`config.mk`:
```
export PLATFORM = asap7
export DESIGN_NAME = reg_file_sb
export DESIGN_NICKNAME = d
export VERILOG_FILES = /design/src/rtl/reg_file_sb.sv
export SDC_FILE = /design/constraint.sdc
export NUM_CORES = 1
export LEC_CHECK = 0
export BUFFER_PORTS_ARGS = -buffer_cell BUFx2_ASAP7_75t_R
export CAP_MARGIN = 20
export CORE_AREA = 1 1 52.2 52.4
export CORNER = BC
export CTS_CLUSTER_DIAMETER = 20
export DETAILED_ROUTE_END_ITERATION = 16
export DIE_AREA = 0 0 53.2 53.4
export GPL_ROUTABILITY_DRIVEN = 0
export PLACE_DENSITY = 0.5
export RECOVER_POWER = 100
export SLEW_MARGIN = 5
export SYNTH_ARGS = -nofsm -noshare
export SYNTH_HDL_FRONTEND = slang
export SYNTH_SLANG_ARGS = --single-unit
```
`constraint.sdc`:
```
# times in ps, capacitances in fF
create_clock -name clk -period 820 [get_ports clk]
set_input_delay 123 -clock clk [delete_from_list [all_inputs] [get_ports clk]]
set_output_delay 123 -clock clk [all_outputs]
set_load 5 [all_outputs]
```
`src/rtl/reg_file_sb.sv`:
```
// Integer register file, 2 read / 1 write, with a post-reset clear sequencer,
// optional write-to-read bypass and a per-register busy scoreboard.
module reg_file_sb #(
  parameter int unsigned XLEN     = 32,
  parameter int unsigned NUM_REGS = 32,
  parameter bit          BYPASS   = 1'b1,
  localparam int unsigned AW      = $clog2(NUM_REGS)
) (
  input  logic            clk,
  input  logic            rst,
  input  logic [AW-1:0]   A1,
  input  logic [AW-1:0]   A2,
  input  logic [AW-1:0]   A3,
  input  logic            WE3,
  input  logic [XLEN-1:0] WD3,
  output logic [XLEN-1:0] RD1,
  output logic [XLEN-1:0] RD2,
  input  logic            rsv_en,
  input  logic [AW-1:0]   rsv_addr,
  output logic            busy1,
  output logic            busy2,
  output logic            ready
);

  localparam int unsigned NumAddr = 1 << AW;

  typedef enum logic [0:0] {StClear, StRun} state_e;

  state_e              state_q;
  logic [AW-1:0]       clr_ptr_q;
  logic                ready_q;
  logic [NUM_REGS-1:0] busy_q, busy_d;
  logic [XLEN-1:0]     regs_q [NUM_REGS];

  // Constant map of addresses that name a real, writable register (excludes x0).
  logic [NumAddr-1:0] addr_ok;
  always_comb begin
    addr_ok = '0;
    for (int i = 0; i < int'(NumAddr); i++) begin
      addr_ok[i] = (i != 0) && (i < int'(NUM_REGS));
    end
  end

  logic run, wr_ok, rsv_ok, hit1, hit2;
  assign run    = (state_q == StRun);
  assign wr_ok  = WE3 && addr_ok[A3];
  assign rsv_ok = rsv_en && addr_ok[rsv_addr];
  assign hit1   = BYPASS && wr_ok && (A3 == A1);
  assign hit2   = BYPASS && wr_ok && (A3 == A2);

  always_comb begin
    RD1   = '0;
    RD2   = '0;
    busy1 = 1'b0;
    busy2 = 1'b0;
    if (run && addr_ok[A1]) begin
      RD1   = hit1 ? WD3 : regs_q[A1];
      busy1 = busy_q[A1] && !hit1;
    end
    if (run && addr_ok[A2]) begin
      RD2   = hit2 ? WD3 : regs_q[A2];
      busy2 = busy_q[A2] && !hit2;
    end
  end

  // Reserve is applied after the write clear so a newer producer keeps the bit set.
  always_comb begin
    busy_d = busy_q;
    if (wr_ok) begin
      busy_d[A3] = 1'b0;
    end
    if (rsv_ok) begin
      busy_d[rsv_addr] = 1'b1;
    end
    busy_d[0] = 1'b0;
  end

  always_ff @(posedge clk) begin
    if (!rst) begin
      state_q   <= StClear;
      clr_ptr_q <= AW'(1);
      ready_q   <= 1'b0;
      busy_q    <= '0;
    end else begin
      unique case (state_q)
        StClear: begin
          if (clr_ptr_q == AW'(NUM_REGS - 1)) begin
            state_q <= StRun;
            ready_q <= 1'b1;
          end else begin
            clr_ptr_q <= clr_ptr_q + AW'(1);
          end
        end
        StRun: begin
          busy_q <= busy_d;
        end
        default: begin
          state_q <= StClear;
        end
      endcase
    end
  end

  // Storage has no reset; the clear sequencer zeroes it one entry per cycle.
  always_ff @(posedge clk) begin
    if (rst) begin
      if (state_q == StClear) begin
        regs_q[clr_ptr_q] <= '0;
      end else if (wr_ok) begin
        regs_q[A3] <= WD3;
      end
    end
  end

  assign ready = ready_q;

endmodule
```
`asap7_excerpts/config.mk`:
```
# From asap7/config.mk (excerpt)
# The design's config.mk overrides what is set with ?=.
export DONT_USE_CELLS          = *x1p*_ASAP7* *xp*_ASAP7*
export DONT_USE_CELLS          += SDF* ICG*
export PLACE_DENSITY ?= 0.60
export MIN_ROUTING_LAYER       ?= M2
export MIN_CLK_ROUTING_LAYER   ?= M4
export MAX_ROUTING_LAYER       ?= M7
```
`asap7_excerpts/tech.lef`:
```
# From asap7/lef/asap7_tech_1x_201209.lef (excerpt)
LAYER M2
  TYPE ROUTING ;
  DIRECTION HORIZONTAL ;
  WIDTH 0.018 ;
  PITCH 0.045 0.036 ;
END M2
LAYER M3
  TYPE ROUTING ;
  DIRECTION VERTICAL ;
  PITCH 0.036 ;
  WIDTH 0.018 ;
END M3
LAYER M4
  TYPE ROUTING ;
  DIRECTION HORIZONTAL ;
  PITCH 0.048 ;
  WIDTH 0.024 ;
END M4
LAYER M5
  TYPE ROUTING ;
  DIRECTION VERTICAL ;
  PITCH 0.048 ;
  WIDTH 0.024 ;
END M5
LAYER M6
  TYPE ROUTING ;
  DIRECTION HORIZONTAL ;
  PITCH 0.064 ;
  WIDTH 0.032 ;
END M6
LAYER M7
  TYPE ROUTING ;
  DIRECTION VERTICAL ;
  PITCH 0.064 ;
  WIDTH 0.032 ;
  TYPE ROUTING ;
  DIRECTION VERTICAL ;
END M7
# From asap7/lef/asap7sc7p5t_28_R_1x_220121a.lef (excerpt)
SITE asap7sc7p5t
  CLASS CORE ;
  SIZE 0.054 BY 0.270 ;
END asap7sc7p5t
```
`asap7_excerpts/setRC.tcl`:
```
# From asap7/setRC.tcl (excerpt)
# Resistance in kohm and capacitance in fF, per um of wire. Final timing uses extracted values instead.
set_layer_rc -layer M2 -resistance 4.62311E-02 -capacitance 1.84542E-01
set_layer_rc -layer M3 -resistance 3.63251E-02 -capacitance 1.53955E-01
set_layer_rc -layer M4 -resistance 2.03083E-02 -capacitance 1.89434E-01
set_layer_rc -layer M5 -resistance 1.93005E-02 -capacitance 1.71593E-01
set_layer_rc -layer M6 -resistance 1.18619E-02 -capacitance 1.76146E-01
set_layer_rc -layer M7 -resistance 1.25311E-02 -capacitance 1.47030E-01
set_wire_rc -signal -resistance 3.23151E-02 -capacitance 1.73323E-01
set_wire_rc -clock -resistance 5.13971E-02 -capacitance 1.44549E-01
```
`asap7_excerpts/cells.lib`:
```
/* Excerpt of the cell library that the flow read, with its values unchanged. Cells: for some kinds
   of gate, the type with the most instances after synthesis (run 1). Some cells of the worst setup
   path after layout (run 1) are included. Delay tables are given for some arcs of that path. Units
   and nominal conditions, the same in each file, are given once. Everything else is left out. */
/* asap7/lib/NLDM/asap7sc7p5t_INVBUF_RVT_FF_nldm_220122.lib.gz */
library (asap7sc7p5t_INVBUF_RVT_FF_nldm_211120) {
  delay_model : table_lookup;
  capacitive_load_unit (1,ff);
  leakage_power_unit : "1pW";
  time_unit : "1ps";
  voltage_unit : "1V";
  input_threshold_pct_fall : 50;
  input_threshold_pct_rise : 50;
  nom_temperature : 0;
  nom_voltage : 0.77;
  output_threshold_pct_fall : 50;
  output_threshold_pct_rise : 50;
  slew_lower_threshold_pct_fall : 10;
  slew_lower_threshold_pct_rise : 10;
  slew_upper_threshold_pct_fall : 90;
  slew_upper_threshold_pct_rise : 90;
  operating_conditions (PVT_0P77V_0C) {
    process : 1;
    temperature : 0;
    voltage : 0.77;
  }
  lu_table_template (delay_template_7x7_x1) {
    variable_1 : input_net_transition;
    variable_2 : total_output_net_capacitance;
  }
  cell (BUFx2_ASAP7_75t_R) {
    area : 0.0729;
    leakage_power () {
      value : 86.9786;
    }
    pin (Y) {
      direction : output;
      function : "A";
      max_capacitance : 92.16;
    }
    pin (A) {
      direction : input;
      capacitance : 0.577042;
    }
  }
  cell (BUFx6f_ASAP7_75t_R) {
    area : 0.1458;
    pin (Y) {
      direction : output;
      function : "A";
      max_capacitance : 184.32;
      timing () {
        related_pin : "A";
        timing_sense : positive_unate;
        timing_type : combinational;
        cell_rise (delay_template_7x7_x1) {
          index_1 ("5, 10, 20, 40, 80, 160, 320");
          index_2 ("2.88, 5.76, 11.52, 23.04, 46.08, 92.16, 184.32");
          values ( \
            "11.1796, 12.8783, 15.8158, 21.211, 31.6714, 52.4367, 93.878", \
            "12.7552, 14.4453, 17.3573, 22.7503, 33.1754, 54.0266, 95.4381", \
            "15.2904, 17.0001, 19.9247, 25.3504, 35.7968, 56.5456, 97.9057", \
            "18.7636, 20.5212, 23.5191, 28.9429, 39.4394, 60.216, 101.649", \
            "23.2679, 25.1298, 28.2278, 33.6601, 44.03, 64.9119, 106.453", \
            "28.7549, 30.8306, 34.1025, 39.6278, 50.11, 70.8639, 112.367", \
            "34.8474, 37.2272, 40.9109, 46.8083, 57.3144, 77.7961, 119.399" \
          );
        }
      }
    }
    pin (A) {
      direction : input;
      capacitance : 1.33316;
    }
  }
}
/* asap7/lib/NLDM/asap7sc7p5t_OA_RVT_FF_nldm_211120.lib.gz */
library (asap7sc7p5t_OA_RVT_FF_nldm_211120) {
  cell (OA21x2_ASAP7_75t_R) {
    area : 0.10206;
    leakage_power () {
      value : 118.393;
    }
    pin (Y) {
      direction : output;
      function : "(A1 * B) + (A2 * B)";
      max_capacitance : 92.16;
    }
    pin (A1) {
      direction : input;
      capacitance : 0.618357;
    }
    pin (A2) {
      direction : input;
      capacitance : 0.64849;
    }
    pin (B) {
      direction : input;
      capacitance : 0.636321;
    }
  }
}
/* asap7/lib/NLDM/asap7sc7p5t_SIMPLE_RVT_FF_nldm_211120.lib.gz */
library (asap7sc7p5t_SIMPLE_RVT_FF_nldm_250407) {
  lu_table_template (delay_template_7x7) {
    variable_1 : input_net_transition;
    variable_2 : total_output_net_capacitance;
  }
  cell (AND3x1_ASAP7_75t_R) {
    area : 0.08748;
    pin (Y) {
      direction : output;
      function : "(A * B * C)";
      max_capacitance : 46.08;
      timing () {
        related_pin : "C";
        timing_sense : positive_unate;
        timing_type : combinational;
        cell_fall (delay_template_7x7) {
          index_1 ("5, 10, 20, 40, 80, 160, 320");
          index_2 ("0.72, 1.44, 2.88, 5.76, 11.52, 23.04, 46.08");
          values ( \
            "11.4215, 13.3751, 16.9057, 23.6723, 37.0274, 63.6743, 116.904", \
            "13.1027, 15.0537, 18.5917, 25.3606, 38.7264, 65.3638, 118.613", \
            "15.9746, 17.9579, 21.5274, 28.2997, 41.6746, 68.3109, 121.508", \
            "20.0091, 22.0642, 25.6933, 32.5355, 45.9396, 72.5796, 125.792", \
            "25.5281, 27.711, 31.4229, 38.2771, 51.6962, 78.3985, 131.616", \
            "33.1798, 35.5966, 39.5165, 46.4319, 59.8208, 86.5019, 139.816", \
            "44.1841, 46.9954, 51.2825, 58.402, 71.8316, 98.5371, 151.861" \
          );
        }
      }
    }
    pin (A) {
      direction : input;
      capacitance : 0.653322;
    }
    pin (B) {
      direction : input;
      capacitance : 0.612447;
    }
    pin (C) {
      direction : input;
      capacitance : 0.645417;
    }
  }
  cell (NAND2x1_ASAP7_75t_R) {
    area : 0.08748;
    cell_leakage_power : 73.0228;
    leakage_power () {
      value : 73.0228;
    }
    pin (Y) {
      direction : output;
      function : "(!A) + (!B)";
      max_capacitance : 46.08;
    }
    pin (A) {
      direction : input;
      capacitance : 1.07898;
    }
    pin (B) {
      direction : input;
      capacitance : 1.08055;
    }
  }
  cell (OR5x1_ASAP7_75t_R) {
    area : 0.11664;
    pin (Y) {
      direction : output;
      function : "(A) + (B) + (C) + (D) + (E)";
      max_capacitance : 46.08;
      timing () {
        related_pin : "E";
        timing_sense : positive_unate;
        timing_type : combinational;
        cell_fall (delay_template_7x7) {
          index_1 ("5, 10, 20, 40, 80, 160, 320");
          index_2 ("0.72, 1.44, 2.88, 5.76, 11.52, 23.04, 46.08");
          values ( \
            "31.5083, 34.6834, 39.835, 48.3359, 63.0679, 90.3514, 143.77", \
            "32.3439, 35.5111, 40.6736, 49.1681, 63.9006, 91.1815, 144.6", \
            "33.7983, 36.968, 42.1233, 50.6051, 65.3382, 92.6386, 146.06", \
            "36.176, 39.3605, 44.5211, 53.0345, 67.7755, 95.0875, 148.482", \
            "39.1863, 42.4702, 47.7857, 56.4203, 71.3412, 98.781, 152.188", \
            "43.464, 46.8916, 52.3713, 61.2829, 76.4368, 104.05, 157.606", \
            "50.9656, 54.6716, 60.5459, 69.905, 85.5438, 113.487, 167.243" \
          );
        }
      }
    }
    pin (A) {
      direction : input;
      capacitance : 0.56734;
    }
    pin (B) {
      direction : input;
      capacitance : 0.522478;
    }
    pin (C) {
      direction : input;
      capacitance : 0.520474;
    }
    pin (D) {
      direction : input;
      capacitance : 0.52088;
    }
    pin (E) {
      direction : input;
      capacitance : 0.561649;
    }
  }
}
/* asap7/lib/NLDM/asap7sc7p5t_SEQ_RVT_FF_nldm_220123.lib */
library (asap7sc7p5t_SEQ_RVT_FF_nldm_220123) {
  cell (DFFHQNx1_ASAP7_75t_R) {
    area : 0.2916;
    leakage_power () {
      value : 150.698;
    }
    pin (QN) {
      direction : output;
      function : "IQN";
      max_capacitance : 46.08;
    }
    pin (CLK) {
      direction : input;
      capacitance : 0.52201;
    }
    pin (D) {
      direction : input;
      capacitance : 0.62135;
    }
    ff (IQN,IQNN) {
      clocked_on : "CLK";
      next_state : "!D";
    }
  }
}
```
# Cells and area after synthesis (run 1), for the excerpt's cell types
[synth_cell_usage]
columns = ["lib_cell", "count", "area_um2"]
rows = [
  ["NAND2x1", 1754, 153.440],
  ["DFFHQNx1", 1062, 309.679],
  ["OA21x2", 1058, 107.979],
  ["BUFx2", 569, 41.480],
  ["AND3x1", 188, 16.446],
  ["OR5x1", 88, 10.264],
  ["BUFx6f", 74, 10.789],
  ["other types (29)", 2810, 263.023],
  ["total", 7603, 913.102],
]

# Worst setup path after layout (run 1), arc by arc
# With extracted wires. A load is pins plus wire; the timer also models wire resistance, so a delay can differ from the table's value at that load.
[layout_path_start]
kind = "input -> output"
input_arrival_ps = 123.0
[layout_path_arcs]
columns = ["lib_cell", "arc", "edges", "wire_delay_in_ps", "input_transition_ps", "output_load_fF", "cell_delay_ps"]
rows = [
  ["BUFx8", "A->Y", "fall->fall", 0.1, 0.4, 114.45, 28.2],
  ["INVx3", "A->Y", "fall->rise", 89.2, 280.7, 32.41, 85.7],
  ["BUFx6f", "A->Y", "rise->rise", 9.8, 149.5, 59.81, 38.2],
  ["BUFx2", "A->Y", "rise->rise", 34.9, 128.9, 25.62, 57.5],
  ["AO21x1", "A2->Y", "rise->rise", 13.4, 95.0, 1.55, 25.8],
  ["AOI22x1", "A2->Y", "rise->fall", 0.1, 13.9, 0.79, 8.4],
  ["AND3x1", "C->Y", "fall->fall", 0.1, 39.8, 0.68, 19.8],
  ["OR5x1", "E->Y", "fall->fall", 0.1, 7.5, 0.80, 32.2],
  ["AO32x1", "A2->Y", "fall->fall", 0.1, 13.8, 3.98, 30.6],
  ["BUFx2", "A->Y", "fall->fall", 2.2, 29.9, 5.23, 25.6],
]
[layout_path_end]
arrival_ps = 625.7
required_ps = 697.0
path_slack_ps = 71.3

==> impl_metrics.yaml, run 1 <==
yosys:
  async_reset_ff_share_pct: 0
  synth_commonest_cells: "1,754 x NAND2x1, 1,062 x DFFHQNx1, 1,058 x OA21x2, 912 x OA211x2, 569 x BUFx2"
  ys_top_cells_by_area: "DFFHQNx1 34%, NAND2x1 17%, OA21x2 12%"
  syn_inst: 7603
  seq_area_frac_synth_pct: 33.9
  netlist_area_sq_um: 913
  syn_nets: 7659
  avgSynthCellArea_sq_um: 0.120
  synth_top_area_share_pct: 33.9
  synth.most_common_cell: "NAND2x1"
  ys_seq_elements: 1062
  synth_area_leader_cell: "DFFHQNx1"
  ys_types: 36
  yosys_warnings: 1
  ys.flop_type: "DFFHQNx1"
finish:
  antennaDiodeCount: 0
  final_area_sq_um: 915
  area_growth_pct: 0.220
  fin_nets: 7184
  drive_gt1_share_pct: 35.5
cts:
  cts_made_buffers: 57
  cts_setup_buffers: 0
  cts_resized: 0
  cts_tree: "done"
  cts.clk_slew.worst_paths_ps: 14
  clockRootBuffer: "BUFx16f"
  clock_sinks: 1062
  ctsHoldBuffers: 0
  cts_max_level: 2
  cts_max_path_buffers: 3
  insertion_delay_ps: 83
place:
  dpl.hpwl_mm: 18.0
  place_ws_ps: 145
  port-buffer-count: 122
  placed_cell_area_sq_um: 885
status:
  violations: "max-capacitance violations, max-slew violations"
  status: "complete, but fails checks"
global_routing:
  grt_pass1_vias: 58600
  grt_start_max_net_pins: 102
  track_usage_pct: 12.8
  grt_pass1_wl_mm: 42.7
  overflow: 0
job:
  cap_violations: 8
die:
  coreArea_sq_mm: 0.00262
  dieArea_sq_mm: 0.00284
  die_h_um: 53.4
  start_util_pct: 34.8
  rows: 190
  io_pins: 123
  die_w_um: 53.2
critical_path:
  cp_max_fo: 101
  crit_type: "input port to output port"
  start_kind: "input port"
  crit_required_ps: 697
  worstPathArrival_ps: 626
  worstSetupEndpointType: "output port"
  r2r_slack_ps: 88
drt:
  dr.pass1.iters: 5
  drtAntennaViolNets: 0
  viasPerCell: 9.41
  wirelength_mm: 31.9
  vias: 72900
  wire_per_inst_um: 4.11
  drt_iter0_drc: 1637
  route.detailed.drc: 0
power_and_ir_drop:
  total_power_mw: 5.68
  leakage_nw: 630
  powerDensity_mw_per_mm2: 6210
  ir_worst_vdd_mv: 3.29
sta:
  tightest_slew_ps: 422
  rsz0062_at_grt: "false"
  period_share_pct: 91.3
  fin_skew_ps: 10.0
  maxSlewHeadroom_pct: -32.0
  period_minus_slack_ps: 749
  final.setup.tns_ps: 0
  setup-violations-final: 0
  worst_slack_ps: 71.3
  hold_viol: 0
  fmax_ghz: 1.34
  slew_viol_final: 381
min_path:
  hp-class: "flop to flop"
==> layout make-up <==
cell class                      count  area, sq um
Timing Repair Buffer              244         21.0
Clock buffer                       92         30.6
Clock inverter                     13         1.17
Tap cell                          572         16.7
Multi-Input combinational cell   5196          511
Sequential cell                  1062          310
Inverter                          567         24.9
Fill cell                       12500         1710
==> power by group <==
| part | switching [mW] | internal (mW) | total (mW) |
|---|---|---|---|
| combinational | 0.510 | 0.692 | 1.20 |
| sequential | 0.272 | 2.33 | 2.60 |
| clock | 0.759 | 1.11 | 1.87 |
| total | 1.54 | 4.14 | 5.68 |
==> path summary, 6_finish.rpt <==
| path | start | end | cells after the start |
|---|---|---|---|
| setup reg to reg | run | regs_q[8][9] | 6 |
| hold reg to reg | regs_q[0][18] | regs_q[0][18] | 1 |
| setup / recovery | A1[0] | RD1[14] | 10 |
| hold / removal | regs_q[0][18] | regs_q[0][18] | 1 |
==> metrics by stage <==
step                hold slack (ps)  instances  util, %
CTS                            37.3       7745     35.0
global placement               37.1       7639     33.7
detailed placement             36.9       7640     33.8
floorplan                      35.9       7603        -
finish                         37.2       7746     34.9
global route                   37.6       7746     34.9
==> critical path: stages <==
cell and delay [ps]:
BUFx8 28, INVx3 86, BUFx6f 38, BUFx2 57, AO21x1 26, AOI22x1 8, AND3x1 20, OR5x1 32
AO32x1 31, BUFx2 26
==> cell usage in the layout, fill, tap and decap left out, types with 2 or more instances in the layout <==
cell      instances
AND2x2          186
AND3x1          188
AND4x1           84
AO211x2          10
AO21x1          379
AO221x1           4
AO22x1            3
AO32x1           67
AOI21x1          18
AOI22x1          65
BUFx12            8
BUFx16f           6
BUFx2           176
BUFx24           57
BUFx3            45
BUFx4f           14
BUFx6f           26
BUFx8             4
DFFHQNx1       1062
INVx1           562
INVx2             2
INVx3            11
INVx5             2
INVx6             2
NAND2x1        1755
NAND3x1           4
NOR2x1           96
NOR2x2            2
OA211x2         912
OA21x2         1058
OAI21x1           5
OR2x2             9
OR3x1           191
OR4x1            55
OR5x1            88
XNOR2x2           3
XOR2x2            8
==> flip-flops by register name (all words and copies together), names as in the netlist <==
register and flops:
regs_q 1024, busy_q 31, clr_ptr_q 5, ready 1
run 1
==> layer usage <==
layer / GRT usage (%) / wire length (um) / vias to the layer above
M6: 0 / 26 / 0
M4: 3.54 / 3430 / 412
M3: 26.7 / 15500 / 5157
M7: 0 / 0 / -
M5: 1.32 / 496 / 8
M1: - / - / 25200
M2: 30.4 / 12400 / 42200
==> cells by family after synthesis <==
logic type / after synthesis / share of synthesized area, %
DFF: 1062 / 33.9
AOI/OAI and AO/OA: 2525 / 29.7
and+or+nand+nor: 2660 / 26.0
xor gates and xnor gates: 11 / 0.193
buffers and inverters: 1345 / 10.1
Note: power is estimated with default switching activity, not from simulation.
==> run 2: changes to the inputs <==
==> constraint.sdc (replaced) <==
# times in ps, capacitances in fF
create_clock -name clk -period 830 [get_ports clk]
set_input_delay 124.5 -clock clk [delete_from_list [all_inputs] [get_ports clk]]
set_output_delay 124.5 -clock clk [all_outputs]
set_load 5 [all_outputs]
==> impl_metrics.yaml, run 2 (synthesized netlist as in run 1, its figures left out) <==
die:
  die_w_um: 53.2
  dieArea_sq_mm: 0.00284
  rows: 190
  die_h_um: 53.4
  coreArea_sq_mm: 0.00262
  io_pins: 123
  start_util_pct: 34.8
drt:
  drt_iter0_drc: 1782
  wire_per_inst_um: 4.05
  dr.pass1.iters: 5
  route.detailed.drc: 0
  drtAntennaViolNets: 0
  wirelength_mm: 31.4
  vias: 72400
  viasPerCell: 9.34
sta:
  period_share_pct: 89.3
  setup-violations-final: 0
  slew_viol_final: 568
  tightest_slew_ps: 490
  hold_viol: 0
  rsz0062_at_grt: "false"
  final.setup.tns_ps: 0
  maxSlewHeadroom_pct: -53.0
  period_minus_slack_ps: 741
  fin_skew_ps: 9.03
  fmax_ghz: 1.35
finish:
  layout_commonest_cell: "NAND2x1"
  area_growth_pct: 0.255
  drive_gt1_share_pct: 35.5
  antennaDiodeCount: 0
  fillers: 12600
  final_cell_mix: "1,755 x NAND2x1, 1,062 x DFFHQNx1, 1,058 x OA21x2"
  final_cells: 7751
  final_area_sq_um: 915
  final_util_pct: 34.9
  fin_nets: 7189
  largestRegisters: "regs_q: 1024 flops, busy_q: 31 flops, clr_ptr_q: 5 flops"
  largest_reg_flops: 1024
  seq_area_sq_um: 310
  largest_register: "regs_q"
  multi_input_area_sq_um: 511
cts:
  cts_max_level: 2
  cts_setup_buffers: 0
  ctsHoldBuffers: 0
  clock_sinks: 1062
  cts_made_buffers: 58
  insertion_delay_ps: 80
  cts_tree: "done"
  cts.clk_slew.worst_paths_ps: 16
  cts_resized: 0
  clockRootBuffer: "BUFx16f"
  cts_max_path_buffers: 3
min_path:
  hold_start: "regs_q[0][23]"
  min_to: "regs_q[0][23]"
  hp-class: "flop to flop"
  whs_path_depth: 1
place:
  place_inst: 7645
  placed_cell_area_sq_um: 885
  dpl.hpwl_mm: 17.9
  port-buffer-count: 122
critical_path:
  start_kind: "input port"
  crit_type: "input port to output port"
  rr_worst_depth: 6
  worstPathArrival_ps: 616
  rr_startpoint: "run"
  r2r_slack_ps: 129
  crit_required_ps: 706
  r2r-end: "regs_q[29][14]"
  cp_max_fo: 57
  worstSetupEndpointType: "output port"
power_and_ir_drop:
  p_switching_mw: 1.52
  p_int_mw: 4.11
  pwr-share-clk_pct: 33.2
  pwr-share-seq_pct: 45.7
  p_sw_share_pct: 27.0
  powerDensity_mw_per_mm2: 6150
  ir_worst_vdd_mv: 2.51
  combPwrFrac_pct: 21.1
  leakage_nw: 630
status:
  status: "complete, but fails checks"
  violations: "max-capacitance violations, max-slew violations"
job:
  cap_violations: 10
global_routing:
  grt_pass1_vias: 58700
  track_usage_pct: 12.6
  grt_pass1_wl_mm: 42.2
  overflow: 0
  grt_start_max_net_pins: 111
run 2: cell count changes in the layout (fill, tap and decap cells not counted), sizes merged:
cell	before	now
BUF	336	341
run 2: per-stage QoR:
stage	hold slack (ps)	power (mW)	worst slack [ps]
6_report	37.5	5.63	89.1
5_1_grt	37.8	5.75	83.0
4_1_cts	37.4	5.62	208
3_5_place_dp	37.0	3.80	208
3_3_place_gp	37.0	3.80	210
2_1_floorplan	35.9	3.66	378
run 2: per-layer routing:
layer  global-route usage [%]  wire length [um]  vias to the layer above
M1                          -                 -                    25200
M2                       29.0             12000                    41900
M3                       26.8             15500                     4895
M4                       3.35              3170                      432
M5                       1.88               716                        2
M6                          0                 1                        0
M7                          0                 0                        -
run 2: critical path, stage by stage:
cell	delay (ps)
BUFx8	24
INVx1	139
BUFx2	89
OA211x2	55
OR3x1	23
OA211x2	28
OR4x1	32
AO32x1	35
BUFx2	26
run 2: final cells by class:
cell class | count | share of cell area, %
Tap cell | 572 | 1.82
Multi-Input combinational cell | 5196 | 55.8
Clock inverter | 13 | 0.135
Clock buffer | 93 | 3.39
Inverter | 567 | 2.72
Timing Repair Buffer | 248 | 2.28
Sequential cell | 1062 | 33.8
run 2: worst max path at each step:
stage | startpoint | to | slack, ps | cells after the start
6_report | A1[1] | RD1[21] | 89 | 9
3_3_place_gp | A1[2] | RD1[21] | 210 | 7
3_5_place_dp | A2[0] | RD2[14] | 208 | 9
4_1_cts | A2[0] | RD2[14] | 208 | 9
5_1_grt | A1[1] | RD1[21] | 83 | 9
2_1_floorplan | A2[0] | RD2[22] | 378 | 8
run 2: power groups by stage:
stage	clock, mW	combinational (mW)	sequential (mW)
global route	1.93	1.23	2.59
CTS	1.88	1.17	2.57
global placement	0	1.16	2.64
finish	1.87	1.19	2.57
detailed placement	0	1.16	2.64
floorplan	0	1.04	2.61
